This design was run with a modified .lib file in place of the original IHP SG13G2 PDK's. Gate delays, capacitances and power were changed (see the excerpt below), so these are not the results of the original IHP SG13G2. The PDK's .lef, .gds and wire RC files are unchanged.

**src/rtl/pe_outcha_multi_obuffer.sv**
```systemverilog
// pe_outcha_multi_obuffer
// Turns groups of NUM_LANES output-channel pixels from a parallel PE array
// into one pixel per cycle. Valid/ready on both sides. The final group of
// a frame may be short (LAST_LANES pixels). o_last marks the frame's last pixel.
// A new group can be loaded in the same cycle that the previous group's
// last lane is taken, so a continuous stream has no bubbles.

module pe_outcha_multi_obuffer #(
    parameter int DATA_WIDTH = 8,
    parameter int NUM_LANES  = 4,
    parameter int IN_WIDTH   = 513,
    parameter int IN_HEIGHT  = 257,
    parameter int KERNEL_0   = 3,
    parameter int KERNEL_1   = 3,
    parameter int DILATION_0 = 2,
    parameter int DILATION_1 = 2,
    parameter int PADDING_0  = 2,
    parameter int PADDING_1  = 2,
    parameter int STRIDE_0   = 1,
    parameter int STRIDE_1   = 1
) (
    input  logic                            clk,
    input  logic                            rst,
    input  logic [NUM_LANES*DATA_WIDTH-1:0] i_data,
    input  logic                            i_valid,
    output logic                            i_ready,
    output logic [DATA_WIDTH-1:0]           o_data,
    output logic                            o_valid,
    input  logic                            o_ready,
    output logic                            o_last
);

    // Frame geometry derived from the conv layer shape.
    localparam int OUT_H      = (IN_HEIGHT + 2*PADDING_0 - DILATION_0*(KERNEL_0-1) - 1) / STRIDE_0 + 1;
    localparam int OUT_W      = (IN_WIDTH  + 2*PADDING_1 - DILATION_1*(KERNEL_1-1) - 1) / STRIDE_1 + 1;
    localparam int OUT_PIXELS = OUT_H * OUT_W;
    localparam int NUM_GROUPS = (OUT_PIXELS + NUM_LANES - 1) / NUM_LANES;
    localparam int LAST_REM   = OUT_PIXELS % NUM_LANES;
    localparam int LAST_LANES = (LAST_REM == 0) ? NUM_LANES : LAST_REM;

    // The lane counter only has to reach NUM_LANES-1. The lane limit has to
    // hold NUM_LANES itself, so it may need one more bit.
    localparam int LW  = (NUM_LANES  > 1) ? $clog2(NUM_LANES)  : 1;
    localparam int LLW = $clog2(NUM_LANES + 1);
    localparam int GW  = (NUM_GROUPS > 1) ? $clog2(NUM_GROUPS) : 1;

    localparam logic [LLW-1:0] LIMIT_FULL = LLW'(NUM_LANES);
    localparam logic [LLW-1:0] LIMIT_LAST = LLW'(LAST_LANES);
    localparam logic [GW-1:0]  GRP_LAST   = GW'(NUM_GROUPS - 1);

    logic [NUM_LANES-1:0][DATA_WIDTH-1:0] lanes_q;
    logic [LW-1:0]                        lane_cnt;
    logic [LLW-1:0]                       lane_limit;
    logic [GW-1:0]                        grp_cnt;
    logic                                 full;
    logic                                 is_final;

    logic [LLW-1:0] lane_last_idx;
    logic           last_lane;
    logic           accept;
    logic           drain;
    logic           grp_wrap;

    assign lane_last_idx = lane_limit - LLW'(1);
    assign last_lane     = (LLW'(lane_cnt) == lane_last_idx);
    assign grp_wrap      = (grp_cnt == GRP_LAST);

    // Ready does not depend on i_valid. The only path from an input to an
    // output is o_ready -> i_ready, which lets a new group load while the
    // last lane of the current group is taken.
    assign i_ready = ~full | (o_ready & last_lane);
    assign accept  = i_valid & i_ready;
    assign drain   = full & o_ready;

    assign o_data  = lanes_q[lane_cnt];
    assign o_valid = full;
    assign o_last  = full & is_final & last_lane;

    // Group register, lane/group counters and occupancy.
    always_ff @(posedge clk) begin
        if (rst) begin
            lanes_q    <= '0;
            lane_cnt   <= '0;
            lane_limit <= LIMIT_FULL;
            grp_cnt    <= '0;
            full       <= 1'b0;
            is_final   <= 1'b0;
        end else if (accept) begin
            lanes_q    <= i_data;
            lane_cnt   <= '0;
            full       <= 1'b1;
            lane_limit <= grp_wrap ? LIMIT_LAST : LIMIT_FULL;
            is_final   <= grp_wrap;
            grp_cnt    <= grp_wrap ? '0 : grp_cnt + GW'(1);
        end else if (drain) begin
            if (last_lane) begin
                full <= 1'b0;
            end else begin
                lane_cnt <= lane_cnt + LW'(1);
            end
        end
    end

endmodule

```
**config.mk**
```make
export PLATFORM = ihp-sg13g2
export DESIGN_NAME = pe_outcha_multi_obuffer
export DESIGN_NICKNAME = d
export VERILOG_FILES = /design/src/rtl/pe_outcha_multi_obuffer.sv
export SDC_FILE = /design/constraint.sdc
export NUM_CORES = 1
export LEC_CHECK = 0
export BUFFER_PORTS_ARGS = -buffer_cell sg13g2_buf_2
export CAP_MARGIN = 20
export CORE_ASPECT_RATIO = 0.7
export CORE_MARGIN = 20
export CORE_UTILIZATION = 63
export CTS_BUF_LIST = sg13g2_buf_4
export DETAILED_ROUTE_END_ITERATION = 7
export GPL_TIMING_DRIVEN = 0
export LIB_FILES = /design/modified/sg13g2_stdcell_typ_1p20V_25C.lib
export PLACE_DENSITY = 0.87
export SYNTH_ARGS = -nofsm -noshare
export SYNTH_HDL_FRONTEND = slang
export SYNTH_SLANG_ARGS = --single-unit
```
**constraint.sdc**
```tcl
create_clock -name clk -period 4.7 [get_ports clk]
set_input_delay 0.94 -clock clk [delete_from_list [all_inputs] [get_ports clk]]
set_output_delay 0.94 -clock clk [all_outputs]
set_load 0.005 [all_outputs]
```
**ihp-sg13g2_excerpts/config.mk**
```make
# Excerpt of ihp-sg13g2/config.mk
# The design's config.mk overrides what is set with ?=.
export DONT_USE_CELLS += \
sg13g2_lgcp_1 \
sg13g2_sighold \
sg13g2_slgcp_1 \
sg13g2_dfrbp_2
export IO_PLACER_V ?= Metal2
export IO_PLACER_H ?= Metal3
export CORE_MARGIN ?= 17.5
export PLACE_DENSITY ?= 0.65
export MIN_ROUTING_LAYER    ?= Metal2
export MAX_ROUTING_LAYER    ?= Metal5
```
**ihp-sg13g2_excerpts/tech.lef**
```lef
# Excerpt of ihp-sg13g2/lef/sg13g2_tech.lef
LAYER Metal2
  TYPE ROUTING ;
  DIRECTION VERTICAL ;
  PITCH 0.48 ;
  WIDTH 0.20 ;
END Metal2
LAYER Metal3
  TYPE ROUTING ;
  DIRECTION HORIZONTAL ;
  PITCH 0.42 ;
  WIDTH 0.20 ;
END Metal3
LAYER Metal4
  TYPE ROUTING ;
  DIRECTION VERTICAL ;
  PITCH 0.48 ;
  WIDTH 0.20 ;
END Metal4
LAYER Metal5
  TYPE ROUTING ;
  DIRECTION HORIZONTAL ;
  PITCH 0.42 ;
  WIDTH 0.20 ;
END Metal5
# Excerpt of ihp-sg13g2/lef/sg13g2_stdcell.lef
SITE CoreSite
  CLASS CORE ;
  SIZE 0.48 BY 3.78 ;
END CoreSite
```
**ihp-sg13g2_excerpts/setRC.tcl**
```tcl
# Excerpt of ihp-sg13g2/setRC.tcl
# kohm/um and pF/um, for estimates until the routed wires are extracted.
set_layer_rc -layer Metal2 -resistance 2.53519E-03 -capacitance 1.69121E-04
set_layer_rc -layer Metal3 -resistance 1.54329E-03 -capacitance 1.82832E-04
set_layer_rc -layer Metal4 -resistance 6.31424E-04 -capacitance 1.66454E-04
set_layer_rc -layer Metal5 -resistance 6.84051E-04 -capacitance 8.57431E-05
set_wire_rc -signal -resistance 2.07259E-03 -capacitance 1.73072E-04
set_wire_rc -clock -resistance 2.48603E-03 -capacitance 1.44812E-04
```
**ihp-sg13g2_excerpts/modified/cells.lib**
```liberty
/* Modified .lib (not the original IHP SG13G2 values) */
/* Excerpt of the modified library that the flow read. It holds, for a selection of cell families,
   the type with the most instances after synthesis of the first run. It also covers part of the
   worst setup path after layout of the first run. Delay tables are given for some arcs of that
   path, cut to the rows and columns near its slews and loads. Where several tables fit an arc's
   edges, the slowest sets its delay; tables that set no delay on this path are left out. Further
   tables are examples, with their first few index points only. Other cells, attributes and tables
   are omitted. */
/* /design/modified/sg13g2_stdcell_typ_1p20V_25C.lib (modified) */
library (sg13g2_stdcell_typ_1p20V_25C) {
  delay_model : table_lookup;
  capacitive_load_unit (1,pf);
  leakage_power_unit : "1pW";
  time_unit : "1ns";
  voltage_unit : "1V";
  nom_voltage : 1.2;
  power_lut_template (POWER_7x7ds1) {
    variable_1 : input_transition_time;
    variable_2 : total_output_net_capacitance;
  }
  lu_table_template (TIMING_DELAY_7x7ds1) {
    variable_1 : input_net_transition;
    variable_2 : total_output_net_capacitance;
  }
  power_lut_template (passive_POWER_7x1ds1) {
    variable_1 : input_transition_time;
  }
  cell (sg13g2_a21o_1) {
    area : 12.7008;
    cell_leakage_power : 213.7;
    pin (X) {
      direction : "output";
      function : "((A1*A2)+B1)";
      max_capacitance : 0.3;
      timing () {
        related_pin : "A1";
        timing_sense : positive_unate;
        timing_type : combinational;
        cell_rise (TIMING_DELAY_7x7ds1) {
          index_1 ("0.0186, 0.0966, 0.174");
          index_2 ("0.001, 0.0234");
          values ( \
            "0.101769, 0.19084", \
            "0.14697, 0.236198", \
            "0.179004, 0.269648" \
          );
        }
      }
    }
    pin (A1) {
      direction : "input";
      capacitance : 0.00298934;
      rise_capacitance : 0.00298098;
      fall_capacitance : 0.00299771;
    }
    pin (A2) {
      direction : "input";
      capacitance : 0.00308807;
      rise_capacitance : 0.00313653;
      fall_capacitance : 0.00303961;
    }
    pin (B1) {
      direction : "input";
      capacitance : 0.00289479;
      rise_capacitance : 0.00296556;
      fall_capacitance : 0.00282404;
    }
  }
  cell (sg13g2_and2_1) {
    area : 9.072;
    cell_leakage_power : 93.5748;
    pin (X) {
      direction : "output";
      function : "(A*B)";
      max_capacitance : 0.3;
      timing () {
        related_pin : "A";
        timing_sense : positive_unate;
        timing_type : combinational;
        cell_rise (TIMING_DELAY_7x7ds1) {
          index_1 ("0.0186, 0.0966, 0.174");
          index_2 ("0.001, 0.0234");
          values ( \
            "0.0749162, 0.152643", \
            "0.111291, 0.190117", \
            "0.13516, 0.21492" \
          );
        }
      }
    }
    pin (A) {
      direction : "input";
      capacitance : 0.00373756;
      rise_capacitance : 0.00374022;
      fall_capacitance : 0.00373489;
    }
    pin (B) {
      direction : "input";
      capacitance : 0.0037281;
      rise_capacitance : 0.00380656;
      fall_capacitance : 0.00364963;
    }
  }
  cell (sg13g2_buf_1) {
    area : 7.2576;
    cell_leakage_power : 92.6663;
    pin (X) {
      direction : "output";
      function : "A";
      max_capacitance : 0.3;
      timing () {
        related_pin : "A";
        timing_sense : positive_unate;
        timing_type : combinational;
        cell_rise (TIMING_DELAY_7x7ds1) {
          index_1 ("0.0966, 0.174");
          index_2 ("0.108, 0.18");
          values ( \
            "0.47743, 0.725618", \
            "0.504, 0.752565" \
          );
        }
      }
    }
    pin (A) {
      direction : "input";
      capacitance : 0.00228602;
      rise_capacitance : 0.00231566;
      fall_capacitance : 0.00225639;
    }
  }
  cell (sg13g2_buf_2) {
    area : 9.072;
    pin (X) {
      direction : "output";
      function : "A";
      max_capacitance : 0.6;
      timing () {
        related_pin : "A";
        timing_sense : positive_unate;
        timing_type : combinational;
        cell_fall (TIMING_DELAY_7x7ds1) {
          index_1 ("0.0186, 0.0966");
          index_2 ("0.001, 0.0468");
          values ( \
            "0.0756991, 0.151984", \
            "0.120688, 0.198585" \
          );
        }
      }
    }
    pin (A) {
      direction : "input";
      capacitance : 0.00264545;
      rise_capacitance : 0.00268963;
      fall_capacitance : 0.00260128;
    }
  }
  cell (sg13g2_dfrbpq_1) {
    area : 48.9888;
    cell_leakage_power : 760.669;
    pin (Q) {
      direction : "output";
      function : "IQ";
      max_capacitance : 0.3;
      timing () {
        related_pin : "CLK";
        timing_sense : non_unate;
        timing_type : rising_edge;
        cell_rise (TIMING_DELAY_7x7ds1) {
          index_1 ("0.0186, 0.0966, 0.174");
          index_2 ("0.001, 0.0234");
          values ( \
            "0.175069, 0.248143", \
            "0.217149, 0.290866", \
            "0.245898, 0.31948" \
          );
        }
      }
    }
    pin (CLK) {
      direction : "input";
      capacitance : 0.00279738;
      rise_capacitance : 0.00299904;
      fall_capacitance : 0.0025621;
      internal_power () {
        rise_power (passive_POWER_7x1ds1) {
          index_1 ("0.0186, 0.0966");
          values ( \
            "0.0110468, 0.0106605" \
          );
        }
      }
    }
    pin (D) {
      direction : "input";
      capacitance : 0.00143382;
      rise_capacitance : 0.00142363;
      fall_capacitance : 0.00144402;
    }
    pin (RESET_B) {
      direction : "input";
      capacitance : 0.00513753;
      rise_capacitance : 0.00514756;
      fall_capacitance : 0.00512916;
    }
    ff (IQ,IQN) {
      clear : "RESET_B'";
      clocked_on : "CLK";
      next_state : "D";
    }
  }
  cell (sg13g2_inv_1) {
    area : 5.4432;
    cell_leakage_power : 58.593;
    pin (Y) {
      direction : "output";
      function : "!(A)";
      max_capacitance : 0.3;
      timing () {
        related_pin : "A";
        timing_sense : negative_unate;
        timing_type : combinational;
        cell_rise (TIMING_DELAY_7x7ds1) {
          index_1 ("0.0186, 0.0966, 0.174");
          index_2 ("0.001, 0.0234, 0.039");
          values ( \
            "0.0197421, 0.081501, 0.123012", \
            "0.0382401, 0.122284, 0.165448", \
            "0.0474809, 0.154589, 0.202788" \
          );
        }
      }
    }
    pin (A) {
      direction : "input";
      capacitance : 0.00312552;
      rise_capacitance : 0.00318193;
      fall_capacitance : 0.00306912;
    }
  }
  cell (sg13g2_mux2_1) {
    area : 18.144;
    cell_leakage_power : 330.094;
    pin (X) {
      direction : "output";
      function : "(!S*A0)+(S*A1)";
      max_capacitance : 0.3;
      internal_power () {
        related_pin : "S";
        rise_power (POWER_7x7ds1) {
          index_1 ("0.0186, 0.0966");
          index_2 ("0.001, 0.0234");
          values ( \
            "0.00626297, 0.00652559", \
            "0.00619995, 0.00644924" \
          );
        }
      }
    }
    pin (A0) {
      direction : "input";
      capacitance : 0.00425424;
      rise_capacitance : 0.00431921;
      fall_capacitance : 0.00418926;
    }
    pin (A1) {
      direction : "input";
      capacitance : 0.00441345;
      rise_capacitance : 0.00447816;
      fall_capacitance : 0.00434875;
    }
    pin (S) {
      direction : "input";
      capacitance : 0.00772697;
      rise_capacitance : 0.00779778;
      fall_capacitance : 0.00765617;
    }
  }
  cell (sg13g2_mux4_1) {
    area : 38.1024;
    pin (X) {
      direction : "output";
      function : "(A0*(!S0*!S1))+(A1*(S0*!S1))+(A2*(!S0*S1))+(A3*(S0*S1))";
      max_capacitance : 0.3;
      timing () {
        related_pin : "S0";
        timing_sense : negative_unate;
        timing_type : combinational;
        when : "(A2 * !A3 * S1)";
        cell_fall (TIMING_DELAY_7x7ds1) {
          index_1 ("0.6408, 1.263");
          index_2 ("0.001, 0.0234");
          values ( \
            "0.567314, 0.697389", \
            "0.697111, 0.82805" \
          );
        }
      }
    }
    pin (A0) {
      direction : "input";
      capacitance : 0.00425707;
      rise_capacitance : 0.0043236;
      fall_capacitance : 0.00419055;
    }
    pin (A1) {
      direction : "input";
      capacitance : 0.0042224;
      rise_capacitance : 0.00428484;
      fall_capacitance : 0.00415998;
    }
    pin (A2) {
      direction : "input";
      capacitance : 0.00425501;
      rise_capacitance : 0.00431888;
      fall_capacitance : 0.00419113;
    }
    pin (A3) {
      direction : "input";
      capacitance : 0.0043495;
      rise_capacitance : 0.00441159;
      fall_capacitance : 0.0042874;
    }
    pin (S0) {
      direction : "input";
      capacitance : 0.0126206;
      rise_capacitance : 0.0150409;
      fall_capacitance : 0.0102004;
    }
    pin (S1) {
      direction : "input";
      capacitance : 0.00767762;
      rise_capacitance : 0.00776215;
      fall_capacitance : 0.00759308;
    }
  }
  cell (sg13g2_nand3_1) {
    area : 9.072;
    cell_leakage_power : 81.9537;
    pin (Y) {
      direction : "output";
      function : "!(A*B*C)";
      max_capacitance : 0.3;
      timing () {
        related_pin : "A";
        timing_sense : negative_unate;
        timing_type : combinational;
        cell_rise (TIMING_DELAY_7x7ds1) {
          index_1 ("0.0186, 0.0966");
          index_2 ("0.001, 0.0234");
          values ( \
            "0.0225444, 0.0786607", \
            "0.0433789, 0.116484" \
          );
        }
      }
    }
    pin (A) {
      direction : "input";
      capacitance : 0.00388769;
      rise_capacitance : 0.00393625;
      fall_capacitance : 0.00383913;
    }
    pin (B) {
      direction : "input";
      capacitance : 0.00406281;
      rise_capacitance : 0.00420513;
      fall_capacitance : 0.00392049;
    }
    pin (C) {
      direction : "input";
      capacitance : 0.00402188;
      rise_capacitance : 0.00418534;
      fall_capacitance : 0.00385842;
    }
  }
  cell (sg13g2_nor2b_1) {
    area : 9.072;
    cell_leakage_power : 122.443;
    pin (Y) {
      direction : "output";
      function : "!(A+!B_N)";
      max_capacitance : 0.3;
      timing () {
        related_pin : "A";
        timing_sense : negative_unate;
        timing_type : combinational;
        cell_rise (TIMING_DELAY_7x7ds1) {
          index_1 ("0.0186, 0.0966, 0.174");
          index_2 ("0.001, 0.0234");
          values ( \
            "0.0381478, 0.181535", \
            "0.0629144, 0.219629", \
            "0.0762656, 0.255746" \
          );
        }
      }
      internal_power () {
        related_pin : "B_N";
        rise_power (POWER_7x7ds1) {
          index_1 ("0.0186, 0.0966, 0.174");
          index_2 ("0.001, 0.0234");
          values ( \
            "0.00515169, 0.00534918", \
            "0.00503406, 0.00528684", \
            "0.00499468, 0.00522686" \
          );
        }
      }
    }
    pin (A) {
      direction : "input";
      capacitance : 0.00447292;
      rise_capacitance : 0.00458599;
      fall_capacitance : 0.00435986;
    }
    pin (B_N) {
      direction : "input";
      capacitance : 0.00346687;
      rise_capacitance : 0.00351308;
      fall_capacitance : 0.00342068;
    }
  }
  cell (sg13g2_o21ai_1) {
    area : 9.072;
    cell_leakage_power : 187.427;
    pin (Y) {
      direction : "output";
      function : "!((A1+A2)*B1)";
      max_capacitance : 0.3;
      timing () {
        related_pin : "A1";
        timing_sense : negative_unate;
        timing_type : combinational;
        cell_rise (TIMING_DELAY_7x7ds1) {
          index_1 ("0.0186, 0.0966, 0.174");
          index_2 ("0.001, 0.0234, 0.039");
          values ( \
            "0.0795414, 0.266116, 0.393871", \
            "0.113464, 0.304678, 0.43277", \
            "0.135522, 0.33768, 0.466241" \
          );
        }
      }
    }
    pin (A1) {
      direction : "input";
      capacitance : 0.00485503;
      rise_capacitance : 0.00498842;
      fall_capacitance : 0.00472164;
    }
    pin (A2) {
      direction : "input";
      capacitance : 0.00481046;
      rise_capacitance : 0.00507966;
      fall_capacitance : 0.00454127;
    }
    pin (B1) {
      direction : "input";
      capacitance : 0.00462187;
      rise_capacitance : 0.00475145;
      fall_capacitance : 0.00449228;
    }
  }
  cell (sg13g2_or2_1) {
    area : 9.072;
    cell_leakage_power : 94.2139;
    pin (X) {
      direction : "output";
      function : "(A+B)";
      max_capacitance : 0.3;
      timing () {
        related_pin : "A";
        timing_sense : positive_unate;
        timing_type : combinational;
        cell_rise (TIMING_DELAY_7x7ds1) {
          index_1 ("0.0186, 0.0966, 0.174");
          index_2 ("0.001, 0.0234");
          values ( \
            "0.071022, 0.15415", \
            "0.117848, 0.201635", \
            "0.148046, 0.232929" \
          );
        }
      }
    }
    pin (A) {
      direction : "input";
      capacitance : 0.00385125;
      rise_capacitance : 0.00383651;
      fall_capacitance : 0.00386598;
    }
    pin (B) {
      direction : "input";
      capacitance : 0.00358351;
      rise_capacitance : 0.00366438;
      fall_capacitance : 0.00350262;
    }
  }
  cell (sg13g2_tiehi) {
    area : 7.2576;
    cell_leakage_power : 40.6463;
    pin (L_HI) {
      direction : "output";
      function : "1";
    }
  }
  cell (sg13g2_xor2_1) {
    area : 14.5152;
    cell_leakage_power : 149.702;
    pin (X) {
      direction : "output";
      function : "(A^B)";
      max_capacitance : 0.3;
      timing () {
        related_pin : "A";
        timing_sense : non_unate;
        timing_type : combinational;
        cell_rise (TIMING_DELAY_7x7ds1) {
          index_1 ("0.0186, 0.0966");
          index_2 ("0.001, 0.0234");
          values ( \
            "0.0810422, 0.26312", \
            "0.120529, 0.308798" \
          );
        }
      }
    }
    pin (A) {
      direction : "input";
      capacitance : 0.00608999;
      rise_capacitance : 0.00616247;
      fall_capacitance : 0.00601749;
    }
    pin (B) {
      direction : "input";
      capacitance : 0.00544375;
      rise_capacitance : 0.00552978;
      fall_capacitance : 0.00535772;
    }
  }
}
```
The following results are with the modified .lib, not the original.
After elaboration in Yosys (flattened, before gate mapping):

Index checks and enable logic that the tools add are counted.

* register bits after elaboration: 55
* word-level logic and storage cells: 35
* output and inout port bits: 11
* bits of input ports: 36

* $add $sub $neg: 3
* reductions and logical operators: 5
* muxes and demuxes: 7
* eq/ne operators: 2
* order comparisons: 1
* bitwise logic cells: 8

Operators by type and width (number)
* $add 16x1->16 const B: 1
* $bmux 8 s2: 1
* $eq 16x16->1 const B: 1
* $mux 16: 1
* $mux 8: 1
* $and 1x1->1: 5
* $reduce_and 2->1: 2
* $reduce_bool 2->1: 2
* $eq 2x3->1: 1
* $lt 2x3->1 const B: 1
* $mux 1: 3
* $mux 3: 1
* $sub 3x1->3 const B: 1
* $add 2x1->2 const B: 1
* $not 1->1: 2
* $reduce_or 2->1: 1
* $or 1x1->1: 1

Longest topological paths before layout:

Gate-level depths: netlist of the first run.

* depth in word-level cells: 7
* mapped depth: 9
* mapped depth without buffers: 5

Worst setup path after synthesis of the first run:

Ideal clock, no wire load.

* path type: in2out
* from: input port o_ready
* to: output port i_ready
* required time: 3.760 ns
* buffers on the path: 0
* stages on the path: 2
* arrival: 1.102 ns
* slack: 2.658 ns
* cell sequence: inv_1 > o21ai_1

* word-level cells in the longest chain between the ends: 2

RTL lines
* from (decl): RTL line 29 `input logic o_ready,`
* $and 1x1->1: RTL line 71 `assign i_ready = ~full | (o_ready & last_lane);`
* $or 1x1->1: RTL line 71
* to (decl): RTL line 26 `output logic i_ready,`

No other way between the ends.

Worst setup path in the final report of the first run:

* from: register lane_cnt[0]
* to: output port o_data[4]

* word-level cells in the longest chain between the ends: 2

RTL lines
* from (decl): RTL line 52 `logic [LW-1:0] lane_cnt;`
* from (signal assigned): RTL line 99 `lane_cnt <= lane_cnt + LW'(1);`
* $bmux 8 s2: RTL line 75 `assign o_data = lanes_q[lane_cnt];`
* $mux 8 (implied by the code): RTL line 75
* to (decl): RTL line 27 `output logic [DATA_WIDTH-1:0] o_data,`

No other way between the ends. The select of a mux whose other input is x is not followed.

Cells and area after synthesis of the first run, for the excerpt's cell types:

Cells by type
* dfrbpq_1: number 53, total area 2596.4 um^2
* nor2b_1: number 36, total area 326.6 um^2
* mux2_1: number 35, total area 635.0 um^2
* nand3_1: number 16, total area 145.2 um^2
* inv_1: number 16, total area 87.1 um^2
* a21o_1: number 14, total area 177.8 um^2
* mux4_1: number 8, total area 304.8 um^2
* and2_1: number 6, total area 54.4 um^2
* o21ai_1: number 5, total area 45.4 um^2
* buf_1: number 5, total area 36.3 um^2
* buf_2: number 3, total area 27.2 um^2
* xor2_1: number 2, total area 29.0 um^2
* or2_1: number 2, total area 18.1 um^2
* tiehi: number 1, total area 7.3 um^2
* other types (16): number 51, total area 596.9 um^2
* all cells: number 253, total area 5087.5 um^2

Worst setup path after layout of the first run, arc by arc:

Extracted parasitics: loads include the wires, and delays are computed at the effective capacitance, not at the whole load.

* path type: reg2out
* clock arrival at the launching flip-flop: 0.3096 ns

Arc by arc
* dfrbpq_1: timing arc CLK to Q, edge in and out rise to rise, input wire delay 0.0000 ns, slew at the input 0.0691 ns, fanout 3, load 0.0183 pF, cell delay 0.2590 ns
* buf_2: timing arc A to X, edge in and out rise to rise, input wire delay 0.0002 ns, slew at the input 0.0919 ns, fanout 3, load 0.0394 pF, cell delay 0.1867 ns
* buf_1: timing arc A to X, edge in and out rise to rise, input wire delay 0.0002 ns, slew at the input 0.1113 ns, fanout 8, load 0.1328 pF, cell delay 0.5655 ns
* mux4_1: timing arc S0 to X, edge in and out rise to fall, input wire delay 0.0045 ns, slew at the input 0.6706 ns, fanout 1, load 0.0052 pF, cell delay 0.5982 ns
* buf_2: timing arc A to X, edge in and out fall to fall, input wire delay 0.0001 ns, slew at the input 0.0950 ns, fanout 1, load 0.0079 pF, cell delay 0.1315 ns

* arrival: 2.0555 ns
* required time: 3.7600 ns
* slack: 1.7045 ns

The following results are with the modified .lib, not the original.
==> impl_metrics.json, run 1 <==
{
  "run_status": "complete, no violations",
  "yosys_most_used_dff": "dfrbpq_1",
  "hold_buf_count_cts": 0,
  "power_report.internal_total_mw": 0.734,
  "die-area_mm2": 0.0170,
  "critical_path.startpoint_type": "flop",
  "setup_slack_ns": 1.70,
  "well_tap_count": 0,
  "timing.slew.headroom_pct": 73.3,
  "floorplan.die.height_um": 115,
  "min_delay_path_depth": 3,
  "worst_ep_required_time_ns": 3.76,
  "setup_viol": 0,
  "path_max_fanout": 8,
  "syn_to_final_growth_pct": 20.5,
  "cts_tree": "built",
  "grt_start_max_net_pins": 9,
  "port_buffers": 45,
  "gr-usage-all-layers_pct": 7.90,
  "ir_worst_vdd_mv": 3.03,
  "wl_um": 9300,
  "syn_avg_cell_area_um2": 20.1,
  "detailedRoute.firstPassIterationCount": 4,
  "yosys_warnings": 1,
  "grt_pass1_vias": 2176,
  "yosysMostFrequentCell": "dfrbpq_1",
  "crit-reg2reg-launch": "lane_cnt[1]$_SDFFE_PP0P_",
  "fillCellCount": 315,
  "final_period_minus_worst_setup_slack_ns": 3.00,
  "ff2ff_path_depth": 11,
  "hold_viol_final": 0,
  "ff_latch_area_mm2": 0.00260,
  "maxClockFrequency_mhz": 334,
  "cts.htree.levels": 3,
  "clock_power_share_pct": 18.3,
  "fin_util_pct": 79.7,
  "totalPowerFinal_mw": 0.881,
  "power_density_mw_per_mm2": 144,
  "max_fanout_violation_count": 0,
  "critPathArrivalTime_ns": 2.06,
  "power.leakage_nw": 128,
  "antenna_viol_nets_final": 0,
  "switching_power_mw": 0.147,
  "worstSetupPathType": "flop to output port",
  "grt_setup_unrepaired": "no",
  "area_fraction_of_the_dominant_cell_type_after_synthesis_pct": 51.0,
  "clock-sinks": 53,
  "max-cap-violations": 0,
  "timing.rr.end": "grp_cnt[3]$_SDFFE_PP0P_",
  "multiInputGateArea_mm2": 0.00216,
  "detailedPlace.worstSlack_ns": 1.83,
  "clock_latency_ns": 0.31,
  "clock_tree_skew_after_final_layout_ns": 0.0102,
  "totalNegativeSetupSlack_ns": 0,
  "initial_core_util_pct": 66.2,
  "synth_largest_area_cell": "dfrbpq_1",
  "final-max-slew-violation-count": 0,
  "timing.hold.worst.start": "grp_cnt[15]$_SDFFE_PP0P_",
  "viasPerCell": 5.44,
  "clkTransAtPathRegs_ns": 0.07,
  "synth_area_mm2": 0.00509,
  "starting_drc_count_in_detailed_routing": 79,
  "seqPwrFrac_pct": 72.0,
  "cts_root_buf": "buf_4",
  "r2r_setup_slack_ns": 2.17,
  "worst_hold_slack_ns": 0.425,
  "rows": 19,
  "antenna_cells_inserted": 0,
  "boundary_pins": 47,
  "grt_first_pass_wirelength_um": 14300,
  "cts_resized": 0,
  "switching_share_pct": 16.7,
  "worst_setup_path_end_kind": "output port",
  "die_w_um": 147,
  "final_min_period_over_clock_period_pct": 63.7,
  "grt_antenna_before_repair": 0,
  "timing.hold.worst.class": "flop to flop",
  "slew_of_the_pin_with_the_lowest_slew_margin_ns": 0.671,
  "synthesis.instances": 253,
  "finalNetCount": 412,
  "inserted_clock_buffers": 9,
  "synth_seq_cells": 53,
  "detailedPlacementHpwl_um": 7360,
  "gp_congestion": 0.515,
  "core_area_mm2": 0.00769,
  "synth_common_cells": "dfrbpq_1 (53), nor2b_1 (36), mux2_1 (35)",
  "route.detailed.drc": 0,
  "overflow": 0,
  "pwr-share-comb_pct": 9.7,
  "drt-wirelength-per-cell_um": 24.7,
  "hold_end": "grp_cnt[15]$_SDFFE_PP0P_",
  "netlist-cell-type-count": 30,
  "max_clock_buf_depth": 2,
  "number_of_buffers_inserted_to_repair_setup_after_cts": 0,
  "drive_gt1_share_pct": 17.5,
  "via_count": 2049,
  "ys_top_cells_by_area": "dfrbpq_1 (51%), mux2_1 (12%), nor2b_1 (6.4%)",
  "seq_area_frac_synth_pct": 51.0
}
[cells by family (layout without fill, tap and decap cells)]
family / Yosys count / count (layout) / share of synthesized area (%)
multiplexers: 43 / 43 / 18.5
flip-flops: 53 / 53 / 51.0
XOR/XNOR: 2 / 2 / 0.571
AO/OA/AOI/OAI: 34 / 34 / 7.10
AND/OR/NAND/NOR: 89 / 89 / 16.4
buffers and inverters: 31 / 103 / 6.28
other: 1 / 53 / 0.143
[power by group through the flow]
stage / sequential [mW] / combinational, mW / clock [mW]
finish: 0.634 / 0.0853 / 0.161
global route: 0.635 / 0.0930 / 0.180
CTS: 0.635 / 0.0851 / 0.163
detailed placement: 0.645 / 0.0849 / 0
global placement: 0.645 / 0.0796 / 0
floorplan: 0.643 / 0.0591 / 0
[routing by layer]
layer | GRT usage (%) | wire, um
Metal5 | 0 | 0
Metal3 | 13.3 | 4440
Metal4 | 0 | 139
Metal2 | 19.2 | 4730
[per-stage QoR]
stage          area, um^2  std cells
2_1_floorplan        5460        305
3_5_place_dp         5980        365
5_1_grt              6130        377
6_report             6130        377
4_1_cts              6130        377
3_3_place_gp         5870        350
[layout make-up]
class / count / share of cell area [%]
Inverter: 16 / 1.42
Buffer: 15 / 3.79
Multi-Input combinational cell: 168 / 35.3
Clock inverter: 3 / 0.266
Tie cell: 53 / 6.28
Sequential cell: 53 / 42.4
Clock buffer: 9 / 2.13
Timing Repair Buffer: 60 / 8.44
[worst max-delay path by stage]
stage                              end  cells past startpoint  slack, ns                startpoint
4_1_cts                      o_data[4]                      4       1.69  lane_cnt[0]$_SDFFE_PP0P_
5_1_grt                      o_data[1]                      4       1.56  lane_cnt[0]$_SDFFE_PP0P_
3_5_place_dp   grp_cnt[3]$_SDFFE_PP0P_                     10       1.83                   i_valid
6_report                     o_data[4]                      4       1.70  lane_cnt[0]$_SDFFE_PP0P_
2_1_floorplan                  i_ready                      2       2.66                   o_ready
3_3_place_gp                   i_ready                      4       2.33                   o_ready
[cell usage in the layout (no fill, tap or decap), drive strengths merged, types with 4 or more instances in the layout]
master  synthesis  routed
nor3            4       4
a21oi          14      14
dfrbpq         53      53
tiehi           1      53
o21ai           5       5
mux2           35      35
and2            6       6
nor2            8       8
nor2b          37      37
a21o           14      14
inv            16      19
nand3          16      16
mux4            8       8
buf            15      84
[state kept, by name, summed over array words and instances, names as in the netlist]
signal and count:
lanes_q 32, grp_cnt 16, lane_cnt 2, lane_limit 2, o_valid 1
[critical path, stage by stage, from the launching register on]
cell	delay, ns
dfrbpq_1	0.26
buf_2	0.19
buf_1	0.57
mux4_1	0.60
buf_2	0.13
(Power assumes the default switching activity.)
==> inputs of run 2 (changes only) <==
--- a/config.mk
+++ b/config.mk
@@ -9,12 +9,12 @@
 export CAP_MARGIN = 20
 export CORE_ASPECT_RATIO = 0.7
 export CORE_MARGIN = 20
-export CORE_UTILIZATION = 63
+export CORE_UTILIZATION = 52
 export CTS_BUF_LIST = sg13g2_buf_4
 export DETAILED_ROUTE_END_ITERATION = 7
 export GPL_TIMING_DRIVEN = 0
 export LIB_FILES = /design/modified/sg13g2_stdcell_typ_1p20V_25C.lib
-export PLACE_DENSITY = 0.87
+export PLACE_DENSITY = 0.77
 export SYNTH_ARGS = -nofsm -noshare
 export SYNTH_HDL_FRONTEND = slang
 export SYNTH_SLANG_ARGS = --single-unit
==> constraint.sdc (replaced) <==
create_clock -name clk -period 2.6 [get_ports clk]
set_input_delay 0.52 -clock clk [delete_from_list [all_inputs] [get_ports clk]]
set_output_delay 0.52 -clock clk [all_outputs]
set_load 0.005 [all_outputs]
The following results are with the modified .lib, not the original.
==> impl_metrics.json, run 2 (synthesis results as in run 1) <==
{
  "run_status": "complete, no violations",
  "setup_viol": 0,
  "drt-wirelength-per-cell_um": 24.1,
  "worst_ep_required_time_ns": 2.76,
  "timing.hold.worst.class": "flop to flop",
  "gp_congestion": 0.510,
  "worst_setup_path_end_kind": "flop",
  "power_report.internal_total_mw": 1.33,
  "die-area_mm2": 0.0194,
  "path_cells": "buf_16, nor2_2, a22oi_1, o21ai_1, buf_2, buf_8, buf_2, buf_2, buf_1, a21o_1, a21oi_1",
  "stdcell_count": 377,
  "multiInputGateArea_mm2": 0.00216,
  "final_min_period_over_clock_period_pct": 89.3,
  "fin_util_pct": 65.7,
  "boundary_pins": 47,
  "finalNetCount": 412,
  "setup_slack_ns": 0.279,
  "fillCellCount": 457,
  "power.leakage_nw": 198,
  "cp-startpoint": "lane_cnt[1]$_SDFFE_PP0P_",
  "pwr-share-comb_pct": 9.6,
  "grt_setup_unrepaired": "no",
  "largest_register_ff_count": 32,
  "hold_viol_final": 0,
  "floorplan.die.height_um": 123,
  "regMostFlops": "lanes_q",
  "initial_core_util_pct": 54.5,
  "power_density_mw_per_mm2": 260,
  "switching_power_mw": 0.268,
  "grt_pass1_vias": 2214,
  "critical-path-max-stage-delay_ns": 0.26,
  "slew_of_the_pin_with_the_lowest_slew_margin_ns": 0.450,
  "seqPwrFrac_pct": 72.0,
  "cts_root_buf": "buf_4",
  "clock_latency_ns": 0.31,
  "antenna_cells_inserted": 0,
  "totalPowerFinal_mw": 1.59,
  "grt_first_pass_wirelength_um": 14000,
  "wl_um": 9080,
  "reg.largest.list": "lanes_q (32), grp_cnt (16)",
  "clkTransAtPathRegs_ns": 0.06,
  "detailedPlace.worstSlack_ns": 0.115,
  "final-max-slew-violation-count": 0,
  "rows": 21,
  "syn_to_final_growth_pct": 20.5,
  "timing.rr.end": "grp_cnt[3]$_SDFFE_PP0P_",
  "final_period_minus_worst_setup_slack_ns": 2.32,
  "crit_path_slowest_cell": "dfrbpq_1",
  "timing.slew.headroom_pct": 82.0,
  "via_count": 1996,
  "worstSetupPathType": "flop to flop",
  "clock_tree_skew_after_final_layout_ns": 0.00874,
  "path_max_fanout": 8,
  "starting_drc_count_in_detailed_routing": 59,
  "grt_start_max_net_pins": 9,
  "viasPerCell": 5.29,
  "detailedRoute.firstPassIterationCount": 4,
  "die_w_um": 158,
  "number_of_buffers_inserted_to_repair_setup_after_cts": 0,
  "max-cap-violations": 0,
  "inserted_clock_buffers": 9,
  "critical_path.startpoint_type": "flop",
  "crit-reg2reg-launch": "lane_cnt[1]$_SDFFE_PP0P_",
  "grt_antenna_before_repair": 0,
  "crit_family": "buffers and inverters",
  "port_buffers": 45,
  "switching_share_pct": 16.8,
  "ff2ff_path_depth": 11,
  "ir_worst_vdd_mv": 3.61,
  "clock_power_share_pct": 18.4,
  "dp_cells": 365,
  "overflow": 0,
  "max_fanout_violation_count": 0,
  "worstPathBufferInverterCount": 6,
  "core_area_mm2": 0.00934,
  "timing.critical_path.mode_cell": "buf_2",
  "route.detailed.drc": 0,
  "clock-sinks": 53,
  "cts_tree": "built",
  "antenna_viol_nets_final": 0,
  "most-common-layout-cells": "dfrbpq_1 (53), tiehi (53), buf_2 (50)",
  "gr-usage-all-layers_pct": 6.48,
  "maxClockFrequency_mhz": 431,
  "critPathArrivalTime_ns": 2.48,
  "drive_gt1_share_pct": 18.0,
  "ff_latch_area_mm2": 0.00260,
  "critical_path.endpoint": "grp_cnt[3]$_SDFFE_PP0P_",
  "well_tap_count": 0,
  "cts.htree.levels": 3,
  "max_clock_buf_depth": 2,
  "r2r_setup_slack_ns": 0.28,
  "worst-path-stages": 11,
  "totalNegativeSetupSlack_ns": 0,
  "detailedPlacementHpwl_um": 7310
}
==> run 2: cell types whose count changed in the layout (fill, tap and decap cells not counted) <==
cell and delta:
buf_1 -2, buf_2 +2
==> run 2: stage by stage <==
step,area (um^2),hold slack (ns)
floorplan,5460,0.361
global placement,5870,0.378
detailed placement,5980,0.384
CTS,6130,0.406
global route,6130,0.436
finish,6130,0.409
==> run 2: final cells by class <==
| cell class | instances | area share, % |
|---|---|---|
| flip-flops and latches | 53 | 42.3 |
| multi-input cells | 168 | 35.3 |
| repair buffers | 60 | 8.49 |
| tie cells | 53 | 6.27 |
| plain buffers | 15 | 3.79 |
| clock buffers | 9 | 2.13 |
| inverters | 16 | 1.42 |
| clock inverters | 3 | 0.266 |
==> run 2: layer usage <==
metal   up-vias  global-route usage (%)  wire length [um]
Metal3       18                    12.2              4450
Metal2      854                    13.8              4560
Metal1     1124                       -                 -
Metal5        -                       0                 0
Metal4        0                       0                71
==> run 2: repair_timing <==
action | 4_1_cts | 5_1_grt
endpoints found under the setup margin | 0 | 12
hold buffers | 0 | 0
resized for setup | 0 | 2
endpoints found under the hold margin | 0 | 0
==> run 2: worst min-delay path by stage <==
stage,startpoint,end,depth (start not counted)
after floorplan,grp_cnt[15]$_SDFFE_PP0P_,grp_cnt[15]$_SDFFE_PP0P_,3
after global placement,grp_cnt[15]$_SDFFE_PP0P_,grp_cnt[15]$_SDFFE_PP0P_,3
after detailed placement,grp_cnt[15]$_SDFFE_PP0P_,grp_cnt[15]$_SDFFE_PP0P_,3
after CTS,grp_cnt[15]$_SDFFE_PP0P_,grp_cnt[15]$_SDFFE_PP0P_,3
after global routing,grp_cnt[15]$_SDFFE_PP0P_,grp_cnt[15]$_SDFFE_PP0P_,3
final,grp_cnt[15]$_SDFFE_PP0P_,grp_cnt[15]$_SDFFE_PP0P_,3
==> run 2: power by group through the flow <==
| stage | combinational, mW | clock, mW | sequential, mW |
|---|---|---|---|
| after floorplan | 0.107 | 0 | 1.16 |
| after detailed placement | 0.153 | 0 | 1.17 |
| after CTS | 0.153 | 0.301 | 1.15 |
| final | 0.153 | 0.294 | 1.15 |
| after global placement | 0.144 | 0 | 1.17 |
| after global routing | 0.167 | 0.326 | 1.15 |
==> run 2: tightest hold or removal path: stages (launching register included) <==
cell and delay (ns):
dfrbpq_1 0.23, inv_1 0.05, nand3_1 0.03, a21oi_1 0.07
==> inputs of run 3 (changes only) <==
--- a/config.mk
+++ b/config.mk
@@ -5,16 +5,17 @@
 export SDC_FILE = /design/constraint.sdc
 export NUM_CORES = 1
 export LEC_CHECK = 0
+export ABC_AREA = 1
 export BUFFER_PORTS_ARGS = -buffer_cell sg13g2_buf_2
 export CAP_MARGIN = 20
 export CORE_ASPECT_RATIO = 0.7
 export CORE_MARGIN = 20
-export CORE_UTILIZATION = 52
+export CORE_UTILIZATION = 50
 export CTS_BUF_LIST = sg13g2_buf_4
 export DETAILED_ROUTE_END_ITERATION = 7
 export GPL_TIMING_DRIVEN = 0
 export LIB_FILES = /design/modified/sg13g2_stdcell_typ_1p20V_25C.lib
-export PLACE_DENSITY = 0.77
+export PLACE_DENSITY = 0.74
 export SYNTH_ARGS = -nofsm -noshare
 export SYNTH_HDL_FRONTEND = slang
 export SYNTH_SLANG_ARGS = --single-unit
The following results are with the modified .lib, not the original.
==> impl_metrics.json, run 3 <==
{
  "stdcell_count": 476,
  "grt_setup_unrepaired": "no",
  "ys_top_cells_by_area": "dfrbpq_1 (52%), o21ai_1 (10%), inv_1 (8.4%)",
  "final-max-slew-violation-count": 0,
  "die-area_mm2": 0.0198,
  "grt_antenna_before_repair": 0,
  "die_w_um": 160,
  "final_period_minus_worst_setup_slack_ns": 2.46,
  "cts.htree.levels": 3,
  "cts_resized": 1,
  "port_buffers": 46,
  "hold_buf_count_cts": 0,
  "antenna_cells_inserted": 0,
  "antenna_viol_nets_final": 0,
  "well_tap_count": 0,
  "path_max_fanout": 8,
  "timing.hold.worst.start": "lanes_q[22]$_SDFFE_PP0P_",
  "starting_drc_count_in_detailed_routing": 79,
  "setup_viol": 0,
  "synth_seq_cells": 53,
  "totalNegativeSetupSlack_ns": 0,
  "wl_metal3_um": 4920,
  "gr-usage-all-layers_pct": 7.22,
  "drive_gt1_share_pct": 15.5,
  "largest_register_ff_count": 32,
  "r2r_setup_slack_ns": 0.28,
  "path_cells": "buf_8, buf_2, buf_1, buf_1, mux2_1, nand2_1, o21ai_1, buf_2",
  "clock_latency_ns": 0.30,
  "min_delay_path_depth": 2,
  "yosysMostFrequentCell": "inv_1",
  "critPathArrivalTime_ns": 1.94,
  "grt_pass1_vias": 2587,
  "synth-xor-area-share_pct": 0,
  "mostFrequentLayoutCell": "inv_1",
  "critical-path-max-stage-delay_ns": 0.37,
  "simple_gate_share_of_the_synthesized_area_pct": 16.1,
  "final_min_period_over_clock_period_pct": 94.6,
  "timing.hold.worst.class": "flop to flop",
  "clock-sinks": 53,
  "synth_area_mm2": 0.00504,
  "clock_tree_skew_after_final_layout_ns": 0.00613,
  "most-common-layout-cells": "inv_1 (81), o21ai_1 (56), buf_2 (54)",
  "area_fraction_of_the_dominant_cell_type_after_synthesis_pct": 51.5,
  "muxShareOfSynthArea_pct": 2.52,
  "viasPerCell": 5.21,
  "ff2ff_path_depth": 13,
  "crit_path_slowest_cell": "mux2_1",
  "worst_setup_path_end_kind": "output port",
  "final_design_area_no_fill_mm2": 0.00611,
  "crit-reg2reg-launch": "lane_cnt[1]$_SDFFE_PP0P_",
  "yosys_warnings": 1,
  "netlist-cell-type-count": 23,
  "run_status": "complete, no violations",
  "area_fraction_in_compound_gates_after_synthesis_pct": 17.3,
  "drt-wirelength-per-cell_um": 21.3,
  "max-cap-violations": 0,
  "hold_end": "lanes_q[22]$_SDFFE_PP0P_",
  "worst_hold_slack_ns": 0.345,
  "cts_tree": "built",
  "max_fanout_violation_count": 0,
  "timing.rr.end": "lanes_q[9]$_SDFFE_PP0P_",
  "regMostFlops": "lanes_q",
  "fillCellCount": 497,
  "synth_common_cells": "inv_1 (78), o21ai_1 (56), dfrbpq_1 (53)",
  "grt_first_pass_wirelength_um": 16400,
  "route.detailed.drc": 0,
  "syn_to_final_growth_pct": 21.3,
  "dp_cells": 464,
  "route.top_layer_used": "Metal4",
  "grt_start_max_net_pins": 9,
  "number_of_buffers_inserted_to_repair_setup_after_cts": 0,
  "wirelength_metal2_um": 4960,
  "hold_viol_final": 0,
  "main_combinational_cell_family_by_area_after_synthesis": "compound AO/OA/AOI/OAI gates",
  "core_area_mm2": 0.00949,
  "initial_core_util_pct": 53.1,
  "worst_ep_required_time_ns": 2.08,
  "boundary_pins": 47,
  "maxClockFrequency_mhz": 406,
  "timing.slew.headroom_pct": 87.3,
  "via_count": 2481,
  "rows": 21,
  "slew_of_the_pin_with_the_lowest_slew_margin_ns": 0.318,
  "placement.cell_area_mm2": 0.00596,
  "gp_congestion": 0.520,
  "max_clock_buf_depth": 2,
  "inserted_clock_buffers": 9,
  "critical_path.startpoint_type": "flop",
  "totalPowerFinal_mw": 1.63,
  "ir_worst_vdd_mv": 3.39,
  "clkTransAtPathRegs_ns": 0.06,
  "detailedPlacementHpwl_um": 8280,
  "power_density_mw_per_mm2": 267,
  "reg.largest.list": "lanes_q (32), grp_cnt (16)",
  "wl_um": 10200,
  "power.leakage_nw": 202,
  "worstSetupPathType": "flop to output port",
  "seq_area_frac_synth_pct": 51.5,
  "syn_avg_cell_area_um2": 14.5,
  "detailedRoute.firstPassIterationCount": 5,
  "floorplan.die.height_um": 124,
  "synth_largest_area_cell": "dfrbpq_1",
  "metal4_routed_wl_um": 274,
  "yosys_most_used_dff": "dfrbpq_1",
  "synthesis.instances": 348,
  "overflow": 0,
  "finalNetCount": 511,
  "cts_root_buf": "buf_4"
}
[run 3: logic make-up (layout without fill, tap and decap cells)]
| group | after synthesis | in the layout |
|---|---|---|
| compound gates | 94 | 94 |
| buf+inv | 99 | 175 |
| flops | 53 | 53 |
| mux | 7 | 7 |
| other cells | 1 | 53 |
| simple gates | 94 | 94 |
[run 3: how the worst max path moves through the flow]
stage	start	endpoint	cells after the start
2_1_floorplan	lane_cnt[0]$_SDFFE_PP0P_	o_data[5]	5
3_3_place_gp	lane_cnt[0]$_SDFFE_PP0P_	o_data[5]	6
3_5_place_dp	lane_cnt[0]$_SDFFE_PP0P_	lanes_q[9]$_SDFFE_PP0P_	13
4_1_cts	lane_cnt[0]$_SDFFE_PP0P_	o_data[5]	8
5_1_grt	lane_cnt[0]$_SDFFE_PP0P_	o_data[5]	8
6_report	lane_cnt[0]$_SDFFE_PP0P_	o_data[5]	8
[run 3: where the power goes]
part	switching [mW]	internal, mW
clock	0.178	0.114
combinational	0.108	0.0624
sequential	0.0199	1.15
[run 3: layer usage]
layer | vias up | track usage, %
Metal3 | 46 | 12.5
Metal5 | - | 0
Metal1 | 1358 | -
Metal2 | 1077 | 16.9
Metal4 | 0 | 0
[run 3: per-stage QoR]
step	setup slack (ns)	util (%)
after global routing	0.00321	64.4
after CTS	0.114	64.4
after floorplan	1.07	-
after global placement	0.785	61.5
after detailed placement	0.257	62.9
final	0.140	64.4
[run 3: cell type report]
cell class | instances | area [um^2] | area share, %
Multi-Input combinational cell | 195 | 1810 | 29.6
Sequential cell | 53 | 2600 | 42.5
Tie cell | 53 | 385 | 6.29
Inverter | 81 | 450 | 7.36
Timing Repair Buffer | 64 | 550 | 8.99
Clock inverter | 3 | 16.3 | 0.267
Clock buffer | 9 | 131 | 2.14
Buffer | 18 | 174 | 2.85
[run 3: worst max-delay path: cells and delay by family, from the launching register on]
family | cells | cell delay (ns)
mux | 1 | 0.37
compound gates | 1 | 0.08
flops | 1 | 0.23
simple gates | 1 | 0.05
buf+inv | 5 | 0.91
